--- src/rtl/led_breathe_sequencer.sv ---
// PWM LED breathing sequencer: ramp up, hold high, ramp down, hold low, repeated
// under a start/stop/done handshake. Every phase change lands on a PWM period boundary.
module led_breathe_sequencer #(
  parameter int PRESCALE     = 39062,
  parameter int STEP_PERIODS = 4,
  parameter int HOLD_PERIODS = 64
) (
  input  logic       clk,
  input  logic       rst,
  input  logic       start,
  input  logic       stop,
  input  logic [7:0] duty_max,
  input  logic [7:0] repeat_cnt,
  output logic       led,
  output logic [7:0] duty,
  output logic       busy,
  output logic       done,
  output logic       period_tick
);

  localparam int SUB_W  = (PRESCALE > 1) ? $clog2(PRESCALE) : 1;
  localparam int STEP_W = (STEP_PERIODS > 1) ? $clog2(STEP_PERIODS) : 1;
  localparam int HOLD_W = (HOLD_PERIODS > 1) ? $clog2(HOLD_PERIODS) : 1;

  localparam logic [SUB_W-1:0]  SUB_LAST  = SUB_W'(PRESCALE - 1);
  localparam logic [STEP_W-1:0] STEP_LAST = STEP_W'(STEP_PERIODS - 1);
  localparam logic [HOLD_W-1:0] HOLD_LAST = HOLD_W'(HOLD_PERIODS - 1);

  typedef enum logic [2:0] {
    S_IDLE      = 3'd0,
    S_RAMP_UP   = 3'd1,
    S_HOLD_HIGH = 3'd2,
    S_RAMP_DOWN = 3'd3,
    S_HOLD_LOW  = 3'd4
  } state_e;

  state_e            state_q, state_d;
  logic [SUB_W-1:0]  sub_q, sub_d;
  logic [7:0]        slot_q, slot_d;
  logic [STEP_W-1:0] step_q, step_d;
  logic [HOLD_W-1:0] hold_q, hold_d;
  logic [7:0]        duty_q, duty_d;
  logic [7:0]        dmax_q, dmax_d;
  logic [7:0]        rep_q, rep_d;
  logic              led_q, led_d;
  logic              done_q, done_d;

  logic tick;
  logic step_end;
  logic hold_end;

  assign busy        = (state_q != S_IDLE);
  assign tick        = busy && (slot_q == 8'hFF) && (sub_q == SUB_LAST);
  assign step_end    = tick && (step_q == STEP_LAST);
  assign hold_end    = tick && (hold_q == HOLD_LAST);
  assign period_tick = tick;
  assign led         = led_q;
  assign duty        = duty_q;
  assign done        = done_q;

  always_comb begin
    state_d = state_q;
    sub_d   = sub_q;
    slot_d  = slot_q;
    step_d  = step_q;
    hold_d  = hold_q;
    duty_d  = duty_q;
    dmax_d  = dmax_q;
    rep_d   = rep_q;
    done_d  = 1'b0;

    if (busy) begin
      if (sub_q == SUB_LAST) begin
        sub_d  = '0;
        slot_d = slot_q + 8'd1;
      end else begin
        sub_d = sub_q + 1'b1;
      end
    end

    case (state_q)
      S_IDLE: begin
        if (start && !stop) begin
          state_d = S_RAMP_UP;
          dmax_d  = duty_max;
          rep_d   = repeat_cnt;
          duty_d  = 8'd0;
        end
      end
      S_RAMP_UP: begin
        if (tick) step_d = step_end ? '0 : step_q + 1'b1;
        if (step_end) begin
          if (duty_q < dmax_q) duty_d = duty_q + 8'd1;
          else                 state_d = S_HOLD_HIGH;
        end
      end
      S_HOLD_HIGH: begin
        if (tick) hold_d = hold_q + 1'b1;
        if (hold_end) state_d = S_RAMP_DOWN;
      end
      S_RAMP_DOWN: begin
        if (tick) step_d = step_end ? '0 : step_q + 1'b1;
        if (step_end) begin
          if (duty_q != 8'd0) duty_d = duty_q - 8'd1;
          else                state_d = S_HOLD_LOW;
        end
      end
      S_HOLD_LOW: begin
        if (tick) hold_d = hold_q + 1'b1;
        if (hold_end) begin
          if (rep_q == 8'd0) begin
            state_d = S_RAMP_UP;
          end else if (rep_q == 8'd1) begin
            state_d = S_IDLE;
            done_d  = 1'b1;
          end else begin
            rep_d   = rep_q - 8'd1;
            state_d = S_RAMP_UP;
          end
        end
      end
      default: state_d = S_IDLE;
    endcase

    // Abort wins over a completion landing on the same edge.
    if (busy && stop) begin
      state_d = S_IDLE;
      done_d  = 1'b0;
    end

    if (state_d != state_q) begin
      step_d = '0;
      hold_d = '0;
    end

    if (state_d == S_IDLE) begin
      sub_d  = '0;
      slot_d = 8'd0;
      step_d = '0;
      hold_d = '0;
      duty_d = 8'd0;
    end

    // Compare uses this cycle's slot/duty, so led trails the slot counter by one clk.
    led_d = (state_d != S_IDLE) && (slot_q < duty_q);
  end

  always_ff @(posedge clk) begin
    if (rst) begin
      state_q <= S_IDLE;
      sub_q   <= '0;
      slot_q  <= 8'd0;
      step_q  <= '0;
      hold_q  <= '0;
      duty_q  <= 8'd0;
      dmax_q  <= 8'd0;
      rep_q   <= 8'd0;
      led_q   <= 1'b0;
      done_q  <= 1'b0;
    end else begin
      state_q <= state_d;
      sub_q   <= sub_d;
      slot_q  <= slot_d;
      step_q  <= step_d;
      hold_q  <= hold_d;
      duty_q  <= duty_d;
      dmax_q  <= dmax_d;
      rep_q   <= rep_d;
      led_q   <= led_d;
      done_q  <= done_d;
    end
  end

endmodule

--- config.mk ---
export PLATFORM = asap7
export DESIGN_NAME = led_breathe_sequencer
export DESIGN_NICKNAME = d
export VERILOG_FILES = /design/src/rtl/led_breathe_sequencer.sv
export SDC_FILE = /design/constraint.sdc
export NUM_CORES = 1
export LEC_CHECK = 0
export BUFFER_PORTS_ARGS = -buffer_cell BUFx2_ASAP7_75t_R
export CORE_MARGIN = 2.5
export CORE_UTILIZATION = 60
export CORNER = BC
export CTS_CLUSTER_SIZE = 20
export DETAILED_ROUTE_END_ITERATION = 12
export PLACE_DENSITY = 0.79
export SLEW_MARGIN = 20
export SYNTH_ARGS = -nofsm -noshare
export SYNTH_HDL_FRONTEND = slang
export SYNTH_SLANG_ARGS = --single-unit
--- constraint.sdc ---
# times in ps, capacitances in fF
create_clock -name clk -period 430 [get_ports clk]
set_clock_uncertainty 10 [all_clocks]
set_input_delay 21.5 -clock clk [delete_from_list [all_inputs] [get_ports clk]]
set_output_delay 21.5 -clock clk [all_outputs]
set_load 5 [all_outputs]
==> summary.md, run 1 <==
| Metric | Value |
|---|---|
| Worst hold path class | `input port to flip-flop` |
| Cell with the most instances after synthesis | `DFFHQNx1` |
| Vias in the first global route | `around 3,700` |
| Final nets | `between 400 and 500` |
| Die width | `between 10 and 15 um` |
| Slew @ Worst Pin | `about 94 ps` |
| WHS Path Cells | `4` |
| Synth cell types | `41` |
| Mapped cell area | `around 53 sq um` |
| Initial Util | `62.0%` |
| 1st-pass router iterations | `4` |
| Sequential Area | `approximately 18 sq um` |
| CORE AREA | `85.8 sq um` |
| Power Density | `approximately 8600 mW/mm^2` |
| Largest family of logic cells by synthesized area | `simple AND/OR/NAND/NOR gates` |
| Xor/xnor share of the synthesized area | `under 10%` |
| H-tree Lvls | `3` |
| FMAX | `roughly 2800 MHz` |
| Hold buffer count at CTS | `27` |
| Final worst path period need | `~360 ps` |
| Sequential-to-total area share from yosys stat | `around a third` |
| Synth area leaders | `DFFHQNx1 33%, AND3x1 6.1%, NAND2x1 4.9%, AND2x2 4.6%, OR3x1 3.8%` |
| Synth Warn # | `1` |
| Required @ worst endpoint | `about 460 ps` |
| Via density | `roughly 7.5` |
| CP endpoint kind | `flip-flop` |
| Worst VDD drop | `3.17 mV` |
| PortBufs | `31` |
| Worst skew pair latency | `~48 ps` |
| Largest buffer count on any clock path | `2` |
| Multi-input logic area | `between 30 and 40 sq um` |
| Setup TNS | `0 ps` |
| R2R cell count | `9` |
| Clk pin slew, worst setup/hold paths | `between 20 and 30 ps` |
| Part of the cycle the worst path needs | `82.6%` |
| Rows | `34` |
| LEAKAGE | `between 30 and 40 nW` |
| Hold Slack | `1.86 ps` |
| Top Layer Used | `M5` |
| DPL Wire Length | `about 800 um` |
| RSZ-0062 raised after global routing | `false` |
| Final Hold Vio Count | `0` |
| Most frequent cells after synthesis | `61 x DFFHQNx1, 37 x AND3x1, 32 x INVx1` |
| Post-CTS Setup Bufs | `0` |
| First-pass GRT wire length | `1730 um` |
| GRT Overall Usage | `6.18%` |
| Post-synthesis simple-gate area fraction | `around a third` |
| Post_cts resized | `0` |
| Worst Path Class, Setup | `flip-flop to flip-flop` |
| Mean Syn Cell Area | `about 0.13 sq um` |
| Syn Inst Count | `412` |
| Worst setup SP type | `flip-flop` |
| Max Slew Vio Count | `0` |
| WL M4 | `between 100 and 150 um` |
| ANT cells | `0` |
| DR WL/cell | `between 1.5 and 2 um` |
| Die area | `roughly 210 sq um` |
| R2R Setup Slk | `75 ps` |
| DRC | `0` |
| Critical Path AT | `between 300 and 400 ps` |
| Antenna Nets Post-Route | `0` |
| Outcome | `finished clean` |
| CTS root buf | `BUFx2` |
| Crit path max fanout | `18` |
| RePlAce Congestion | `~0.59` |
| Ys async rst share | `0%` |
| Post-synthesis adder-cell area fraction | `between 1 and 1.5%` |
| Sink Count | `between 60 and 70` |
| FILL cells | `between 400 and 500` |
| Area growth, synth to finish | `14.3%` |
| Share of the synthesized area in the top cell type | `between 30% and 40%` |
| Mapped Nets | `about 430` |
| Iteration-0 DRC Markers | `~150` |
| GR Overflow Total | `0` |
| Total wire length | `between 1000 and 1500 um` |
| Die Ht | `approximately 14 um` |
| TritonCTS clock tree | `built` |
| Ratio of cells with drive above 1 in the final layout | `roughly two fifths` |
| M3 wire len | `about 530 um` |
| Final setup viols | `0` |
| Total number of vias | `slightly above 4,000` |
| IO Pins | `32` |
| Yosys top cell by area | `DFFHQNx1` |
| Max Cap Viol | `0` |
| Rel. slew slack | `between 70% and 80%` |
| M2 WL | `412 um` |
| Complex-gate fraction of the synthesized area | `between 20 and 25%` |
| Largest net degree at the start of global routing | `20` |
| Cts bufs inserted | `9` |
| Yosys reg bits | `61` |
| Top_reg_cell synth | `DFFHQNx1` |
-- metal layers --
metal	vias up	track usage [%]
M7	-	0
M4	33	2.16
M2	2189	13.7
M6	0	0
M3	260	12.3
M5	0	1.72
M1	1603	-
-- layout make-up --
| class | instances | area share, % |
|---|---|---|
| Multi-Input combinational cell | 302 | 53.8 |
| Sequential cell | 61 | 29.3 |
| Timing Repair Buffer | 63 | 7.63 |
| Clock buffer | 14 | 3.29 |
| Tap cell | 68 | 3.26 |
| Inverter | 34 | 2.49 |
| Clock inverter | 2 | 0.288 |
-- metrics by stage --
stage / util, % / worst slack [ps] / power (mW) / cells / instance area [sq um]
after floorplan: - / 119 / 0.310 / 412 / 53.2
after global placement: 65.9 / 82.2 / 0.319 / 499 / 56.5
after detailed placement: 65.9 / 75.8 / 0.319 / 499 / 56.5
after CTS: 70.7 / 77.3 / 0.522 / 542 / 60.6
after global routing: 70.9 / 61.5 / 0.535 / 544 / 60.8
final: 70.9 / 74.7 / 0.523 / 544 / 60.8
-- where the power goes --
group | leakage (nW) | switching, mW | internal (mW)
sequential | 10.0 | 0.00771 | 0.221
clock | 1.84 | 0.0864 | 0.119
combinational | 27.0 | 0.0455 | 0.0429
total | 38.9 | 0.140 | 0.384
-- registers in the layout, summed over array words and instances, names as in the netlist, 2 cells and up --
name / cells
sub_q: 16
dmax_q: 8
duty: 8
rep_q: 8
slot_q: 8
hold_q: 6
state_q: 3
step_q: 2
-- critical path, stage by stage, from the launching register on --
cell,delay [ps]
DFFHQNx1,54
AND3x1,38
NOR2x1,25
AND4x1,41
AND3x1,34
AO211x2,30
AOI22x1,10
AOI21x1,42
BUFx3,35
OA211x2,22
-- path summary, 6_finish.rpt --
check	start	to
max reg2reg	state_q[1]$_SDFF_PP0_	duty[0]$_SDFFE_PP0P_
min reg2reg	step_q[1]$_SDFFE_PP0P_	step_q[1]$_SDFFE_PP0P_
min	stop	done$_SDFF_PP0_
max	state_q[1]$_SDFF_PP0_	duty[0]$_SDFFE_PP0P_
-- logic make-up (layout without fill, tap and decap cells) --
logic type                 count (synthesis)  after routing
AOI/OAI and AO/OA                         94             94
xor gates and xnor gates                  22             22
adders and majority gates                  4              4
buffers and inverters                     49            113
DFF                                       61             61
and+or+nand+nor                          182            182
-- placed cells by master (no fill, tap or decap), types with 2 or more instances in the layout --
master,instances
BUFx3,3
OR2x2,10
AO221x1,2
AND2x2,28
AND3x1,37
DFFHQNx1,61
OA21x2,12
AND5x1,7
OAI21x1,12
OR4x1,10
INVx1,32
INVx2,2
OA22x2,4
XOR2x2,10
AO31x2,2
BUFx2,69
OAI22x1,2
NOR2x1,13
XNOR2x2,11
FAx1,2
AO21x1,16
AND4x1,16
OA31x2,3
NAND3x1,2
AO22x1,12
NAND2x1,30
OA211x2,17
BUFx4f,2
AOI21x1,6
MAJx2,2
OR5x1,4
OR3x1,23
BUFx24,2
Note: power is estimated with default switching activity, not from simulation.
==> run 2, diff against run 1 <==
CORE_UTILIZATION = 55   (was 60)
PLACE_DENSITY = 0.77   (was 0.79)
clock period = 290 ps   (was 430 ps; I/O delays follow)
==> summary.md, run 2 (synthesis results as in run 1) <==
| Metric | Value |
|---|---|
| Required @ worst endpoint | `318 ps (-141 ps)` |
| Die width | `14.8 um (+2.9%)` |
| Sequential Area | `17.8 sq um (+0.25%)` |
| First-pass GRT wire length | `1880 um (+8.2%)` |
| Via density | `7.14 (-4.9%)` |
| 1st-pass router iterations | `4 (unchanged)` |
| Final setup viols | `0 (unchanged)` |
| CTS root buf | `BUFx2` |
| Most frequent cells in the layout | `82 x BUFx2, 58 x DFFHQNx1, 51 x BUFx3, 35 x AND3x1, 31 x INVx1` |
| Die Ht | `14.8 um (+2.9%)` |
| Cts bufs inserted | `9 (unchanged)` |
| Total power draw | `721 uW (+38%)` |
| CORE AREA | `92.4 sq um (+7.7%)` |
| FILL cells | `460 (+6.0%)` |
| Final worst setup slack | `6.49 ps (-68.3 ps)` |
| WL M4 | `130 um (+26%)` |
| DR WL/cell | `1.92 um (-2.1%)` |
| FMAX | `3530 MHz (+25%)` |
| M2 WL | `442 um (+7.3%)` |
| GR Overflow Total | `0 (unchanged)` |
| DRC | `0 (unchanged)` |
| Initial Util | `57.6% (-4.4 points)` |
| ANT cells | `0 (unchanged)` |
| RSZ-0062 raised after global routing | `false` |
| Iteration-0 DRC Markers | `121 (-17%)` |
| PortBufs | `31 (unchanged)` |
| Worst hold path class | `input port to flip-flop` |
| IO Pins | `32 (unchanged)` |
| RR Startpoint | `state_q[2]$_SDFF_PP0_` |
| Crit path max fanout | `16 (-2)` |
| LEAKAGE | `45.9 nW (+18%)` |
| Max Slew Vio Count | `0 (unchanged)` |
| GRT Overall Usage | `6.28% (+0.10 points)` |
| Multi-input logic area | `32.7 sq um (+0.18%)` |
| Max Cap Viol | `0 (unchanged)` |
| Worst Path Class, Setup | `flip-flop to flip-flop` |
| Hold Slack | `1.81 ps (-0.0506 ps)` |
| R2r endpoint | `sub_q[12]$_SDFFE_PP0P_` |
| H-tree Lvls | `3 (unchanged)` |
| R2R cell count | `11 (+2)` |
| Worst setup path endpoint | `sub_q[12]$_SDFFE_PP0P_` |
| CP endpoint kind | `flip-flop` |
| CP max-delay cell | `DFFHQNx2` |
| Rows | `35 (+2.9%)` |
| Die area | `220 sq um (+5.9%)` |
| DPL Wire Length | `844 um (+5.9%)` |
| Crit path cell chain | `INVx2, OR3x1, BUFx3, INVx2, AND2x2, AND4x1, AO21x1, AOI22x1, AOI21x1, BUFx3, AND4x1` |
| Final nets | `554 (+12%)` |
| R2R Setup Slk | `6 ps (-68 ps)` |
| Biggest register | `sub_q` |
| TritonCTS clock tree | `built` |
| Worst VDD drop | `3.48 mV (+9.6%)` |
| Max FFs per register | `16 (unchanged)` |
| Outcome | `finished clean` |
| Setup TNS | `0 ps (unchanged)` |
| Largest buffer count on any clock path | `2 (unchanged)` |
| Final Hold Vio Count | `0 (unchanged)` |
| Total number of vias | `4,334 (+6.1%)` |
| Most common cell after layout, fill and taps aside | `BUFx2` |
| Largest net degree at the start of global routing | `18 (-10%)` |
| Sink Count | `61 (unchanged)` |
| Worst skew pair latency | `46 ps (about the same)` |
| Area growth, synth to finish | `23.3%` |
| Final worst path period need | `284 ps (-71.7 ps)` |
| Critical Path AT | `311 ps (-73 ps)` |
| Critical Path Max Stage Delay | `48 ps (-5 ps)` |
| RePlAce Congestion | `0.594 (+0.24%)` |
| Power Density | `11,000 mW/mm^2 (+28%)` |
| Ratio of cells with drive above 1 in the final layout | `46.9% (+8.5 points)` |
| M3 wire len | `554 um (+5.3%)` |
| Antenna Nets Post-Route | `0 (unchanged)` |
| Slew @ Worst Pin | `53.7 ps (-40.0 ps)` |
| Worst setup SP type | `flip-flop` |
| Total wire length | `1170 um (+9.3%)` |
| Vias in the first global route | `3,993 (+7.1%)` |
| Part of the cycle the worst path needs | `97.8% (+15 points)` |
| Clk pin slew, worst setup/hold paths | `24 ps (-2 ps)` |
| Rel. slew slack | `83.2% (+13 points)` |
| Fin cells | `607 (+12%)` |
| Cells after DPL | `547 (+9.6%)` |
| Pre-CTS setup slack | `4.80 ps (-71.0 ps)` |
| Critical Path Source | `state_q[2]$_SDFF_PP0_` |
## run 2: changes by cell type in the layout (fill, tap and decap cells not counted), moves of 2 or more
cell      delta
BUFx2       +13
DFFHQNx2     +3
DFFHQNx1     -3
BUFx3       +48
AND3x1       -2
AND3x2       +2
BUFx24       -2
## run 2: routing by layer
| layer | vias to the layer above | part of all wire, % | global-route usage, % |
|---|---|---|---|
| M1 | 1724 | - | - |
| M2 | 2292 | 38 | 14.1 |
| M3 | 286 | 48 | 12.1 |
| M4 | 32 | 11 | 2.27 |
| M5 | 0 | 3.3 | 2.03 |
| M6 | 0 | 0 | 0 |
| M7 | - | 0 | 0 |
## run 2: layout make-up
cell class	count	share of cell area [%]
multi-input cells	302	49.9
flip-flops and latches	61	27.2
repair buffers	124	15.0
well taps	70	3.11
inverters	34	2.33
clock buffers	14	2.18
clock inverters	2	0.222
## run 2: timing repair
item | in CTS | in global routing
endpoints found under the hold margin | 18 | 0
hold buffers | 41 | 0
gates resized for setup | 0 | 3
setup buffers | 0 | 3
setup endpoints to repair | 0 | 19
## run 2: power breakdown
part	switching, mW	internal [mW]
Combinational	0.0733	0.0765
Clock	0.121	0.112
Sequential	0.00974	0.329
Total	0.204	0.517
## run 2: how the worst min path moves through the flow
stage | from | end | slack [ps] | cells past startpoint
2_1_floorplan | stop | done$_SDFF_PP0_ | 14 | 2
3_3_place_gp | rst | rep_q[2]$_SDFFE_PP0P_ | 26 | 2
3_5_place_dp | rst | rep_q[2]$_SDFFE_PP0P_ | 26 | 2
4_1_cts | rst | rep_q[2]$_SDFFE_PP0P_ | 1 | 4
5_1_grt | rst | rep_q[2]$_SDFFE_PP0P_ | 0.3 | 4
6_report | rst | rep_q[2]$_SDFFE_PP0P_ | 2 | 4
## run 2: stage by stage
stage	area, sq um	util [%]
floorplan	53.3	-
global placement	60.7	65.7
detailed placement	60.7	65.7
CTS	65.3	70.7
global route	65.6	71.0
finish	65.6	71.0
## run 2: worst max-delay path, delay by kind of cell, from the launching register on
kind	cells	cell delay (ps)
DFF	1	48
and+or+nand+nor	4	99
AOI/OAI and AO/OA	3	44
buffers and inverters	4	66
==> run 3, diff against run 2 <==
CORE_UTILIZATION = 50   (was 55)
PLACE_DENSITY = 0.71   (was 0.77)
SETUP_SLACK_MARGIN = 5.0   (was not set)
==> summary.md, run 3 (synthesis results as in run 1) <==
| Metric | Value |
|---|---|
| Outcome | `finished clean` |
| Cts bufs inserted | `9 (unchanged)` |
| Crit path buffers/inverters | `0 (-4)` |
| Worst skew pair latency | `46 ps (about the same)` |
| Final nets | `550 (-0.72%)` |
| H-tree Lvls | `3 (unchanged)` |
| Antenna Nets Post-Route | `0 (unchanged)` |
| IO Pins | `32 (unchanged)` |
| TritonCTS clock tree | `built` |
| Most frequent cells in the layout | `82 x BUFx2, 60 x DFFHQNx1, 47 x BUFx3, 33 x AND3x1, 31 x INVx1` |
| Cells after DPL | `546 (-0.18%)` |
| Biggest register | `sub_q` |
| Most common cell after layout, fill and taps aside | `BUFx2` |
| GR Overflow Total | `0 (unchanged)` |
| Worst VDD drop | `5.22 mV (+50%)` |
| DRC | `0 (unchanged)` |
| Total wire length | `1130 um (-3.4%)` |
| CORE AREA | `102 sq um (+11%)` |
| LEAKAGE | `45.3 nW (-1.1%)` |
| Worst Path Class, Setup | `flip-flop to flip-flop` |
| Rel. slew slack | `81.6% (-1.7 points)` |
| Iteration-0 DRC Markers | `106 (-12%)` |
| RSZ-0062 raised after global routing | `true` |
| Critical Path AT | `310 ps (about the same)` |
| Largest net degree at the start of global routing | `27 (+9)` |
| Initial Util | `51.9% (-5.7 points)` |
| Max FFs per register | `16 (unchanged)` |
| Rows | `37 (+5.7%)` |
| M2 WL | `450 um (+1.8%)` |
| FMAX | `3560 MHz (+0.85%)` |
| Die Ht | `15.3 um (+3.2%)` |
| Crit path cell chain | `AND3x2, OR5x1, OR3x2, OR5x1, OR4x1, OR2x2, XNOR2x1, AND3x2` |
| M3 wire len | `568 um (+2.5%)` |
| Worst setup SP type | `flip-flop` |
| Die width | `15.3 um (+3.2%)` |
| CP endpoint kind | `flip-flop` |
| Total number of vias | `4,263 (-1.6%)` |
| Clk pin slew, worst setup/hold paths | `23 ps (about the same)` |
| Die area | `234 sq um (+6.6%)` |
| Sink Count | `61 (unchanged)` |
| Final worst path period need | `281 ps (-2.39 ps)` |
| PortBufs | `31 (unchanged)` |
| Sequential Area | `17.8 sq um (-0.16%)` |
| Vias in the first global route | `3,973 (-0.50%)` |
| Ratio of cells with drive above 1 in the final layout | `46.5% (-0.40 points)` |
| First-pass GRT wire length | `1840 um (-2.2%)` |
| Cell Area, Placed | `60.4 sq um (-0.53%)` |
| Multi-input logic area | `32.8 sq um (about the same)` |
| 1st-pass router iterations | `4 (unchanged)` |
| Worst hold path class | `input port to flip-flop` |
| WL M4 | `80 um (-38%)` |
| CTS root buf | `BUFx2` |
| Max Cap Viol | `0 (unchanged)` |
| Final Core Density | `63.8% (-7.2 points)` |
| Crit path max fanout | `5 (-11)` |
| CP top delay family | `simple AND/OR/NAND/NOR gates` |
| Part of the cycle the worst path needs | `96.9% (-0.82 points)` |
| GRT Overall Usage | `5.97% (-0.31 points)` |
| Post-route cell area | `65.3 sq um (-0.36%)` |
| Slew @ Worst Pin | `58.9 ps (+5.29 ps)` |
| RePlAce Congestion | `0.592 (-0.25%)` |
| Pre-CTS setup slack | `3.65 ps (-1.15 ps)` |
| Fin cells | `607 (unchanged)` |
| Power Density | `10,900 mW/mm^2 (-0.38%)` |
| DPL Wire Length | `845 um (+0.12%)` |
| Total power draw | `716 uW (-0.73%)` |
| Area growth, synth to finish | `22.9%` |
| CP max-delay cell | `DFFHQNx2` |
| Largest buffer count on any clock path | `2 (unchanged)` |
| DR WL/cell | `1.85 um (-3.4%)` |
| Final Hold Vio Count | `0 (unchanged)` |
| Top Layer Used | `M5` |
| Via density | `7.02 (-1.6%)` |
| ANT cells | `0 (unchanged)` |
| FILL cells | `546 (+19%)` |
| Critical Path Max Stage Delay | `49 ps (about the same)` |
| Final setup viols | `0 (unchanged)` |
| Required @ worst endpoint | `319 ps (about the same)` |
| Final worst setup slack | `8.89 ps (+2.39 ps)` |
| Max Slew Vio Count | `0 (unchanged)` |
run 3: metal layers:
metal,up-vias,track usage (%)
M4,26,1.61
M6,0,0
M2,2330,13.1
M3,192,12.5
M5,0,1.54
M1,1715,-
M7,-,0
run 3: through the flow:
| step | hold slack, ps | TNS, ps |
|---|---|---|
| CTS | 0.0427 | 0 |
| global route | 1.30 | 0 |
| floorplan | 13.8 | -24.3 |
| global placement | 25.9 | 0 |
| detailed placement | 25.2 | 0 |
| finish | 2.38 | 0 |
run 3: layout make-up:
class / instances / share of cell area [%]
repair buffers: 120 / 14.5
well taps: 74 / 3.30
clock buffers: 14 / 2.19
clock inverters: 2 / 0.223
flip-flops and latches: 61 / 27.2
inverters: 34 / 2.34
multi-input cells: 302 / 50.2
run 3: report_power, final:
part           switching (mW)  total, mW  internal (mW)
combinational          0.0721      0.148         0.0762
clock                   0.117      0.229          0.112
sequential            0.00978      0.338          0.328
run 3: final timing paths:
path,startpoint,slack (ps),to,cells past startpoint
setup / recovery,state_q[2]$_SDFF_PP0_,9,sub_q[15]$_SDFFE_PP0P_,8
hold / removal,rst,2,rep_q[2]$_SDFFE_PP0P_,4
setup reg to reg,state_q[2]$_SDFF_PP0_,9,sub_q[15]$_SDFFE_PP0P_,8
hold reg to reg,step_q[1]$_SDFFE_PP0P_,36,step_q[1]$_SDFFE_PP0P_,2
run 3: repair_timing:
item                       in CTS  in global routing
setup endpoints to repair       0                 22
hold buffers                   40                  1
setup buffers                   0                  4
resized for setup               0                  3
hold endpoints to repair       18                  1
run 3: worst reg2reg max path, stage delays in order (launching register included):
cell and delay (ps):
DFFHQNx2 49, AND3x2 20, OR5x1 43, OR3x2 28, OR5x1 38, OR4x1 35
OR2x2 22, XNOR2x1 9, AND3x2 21
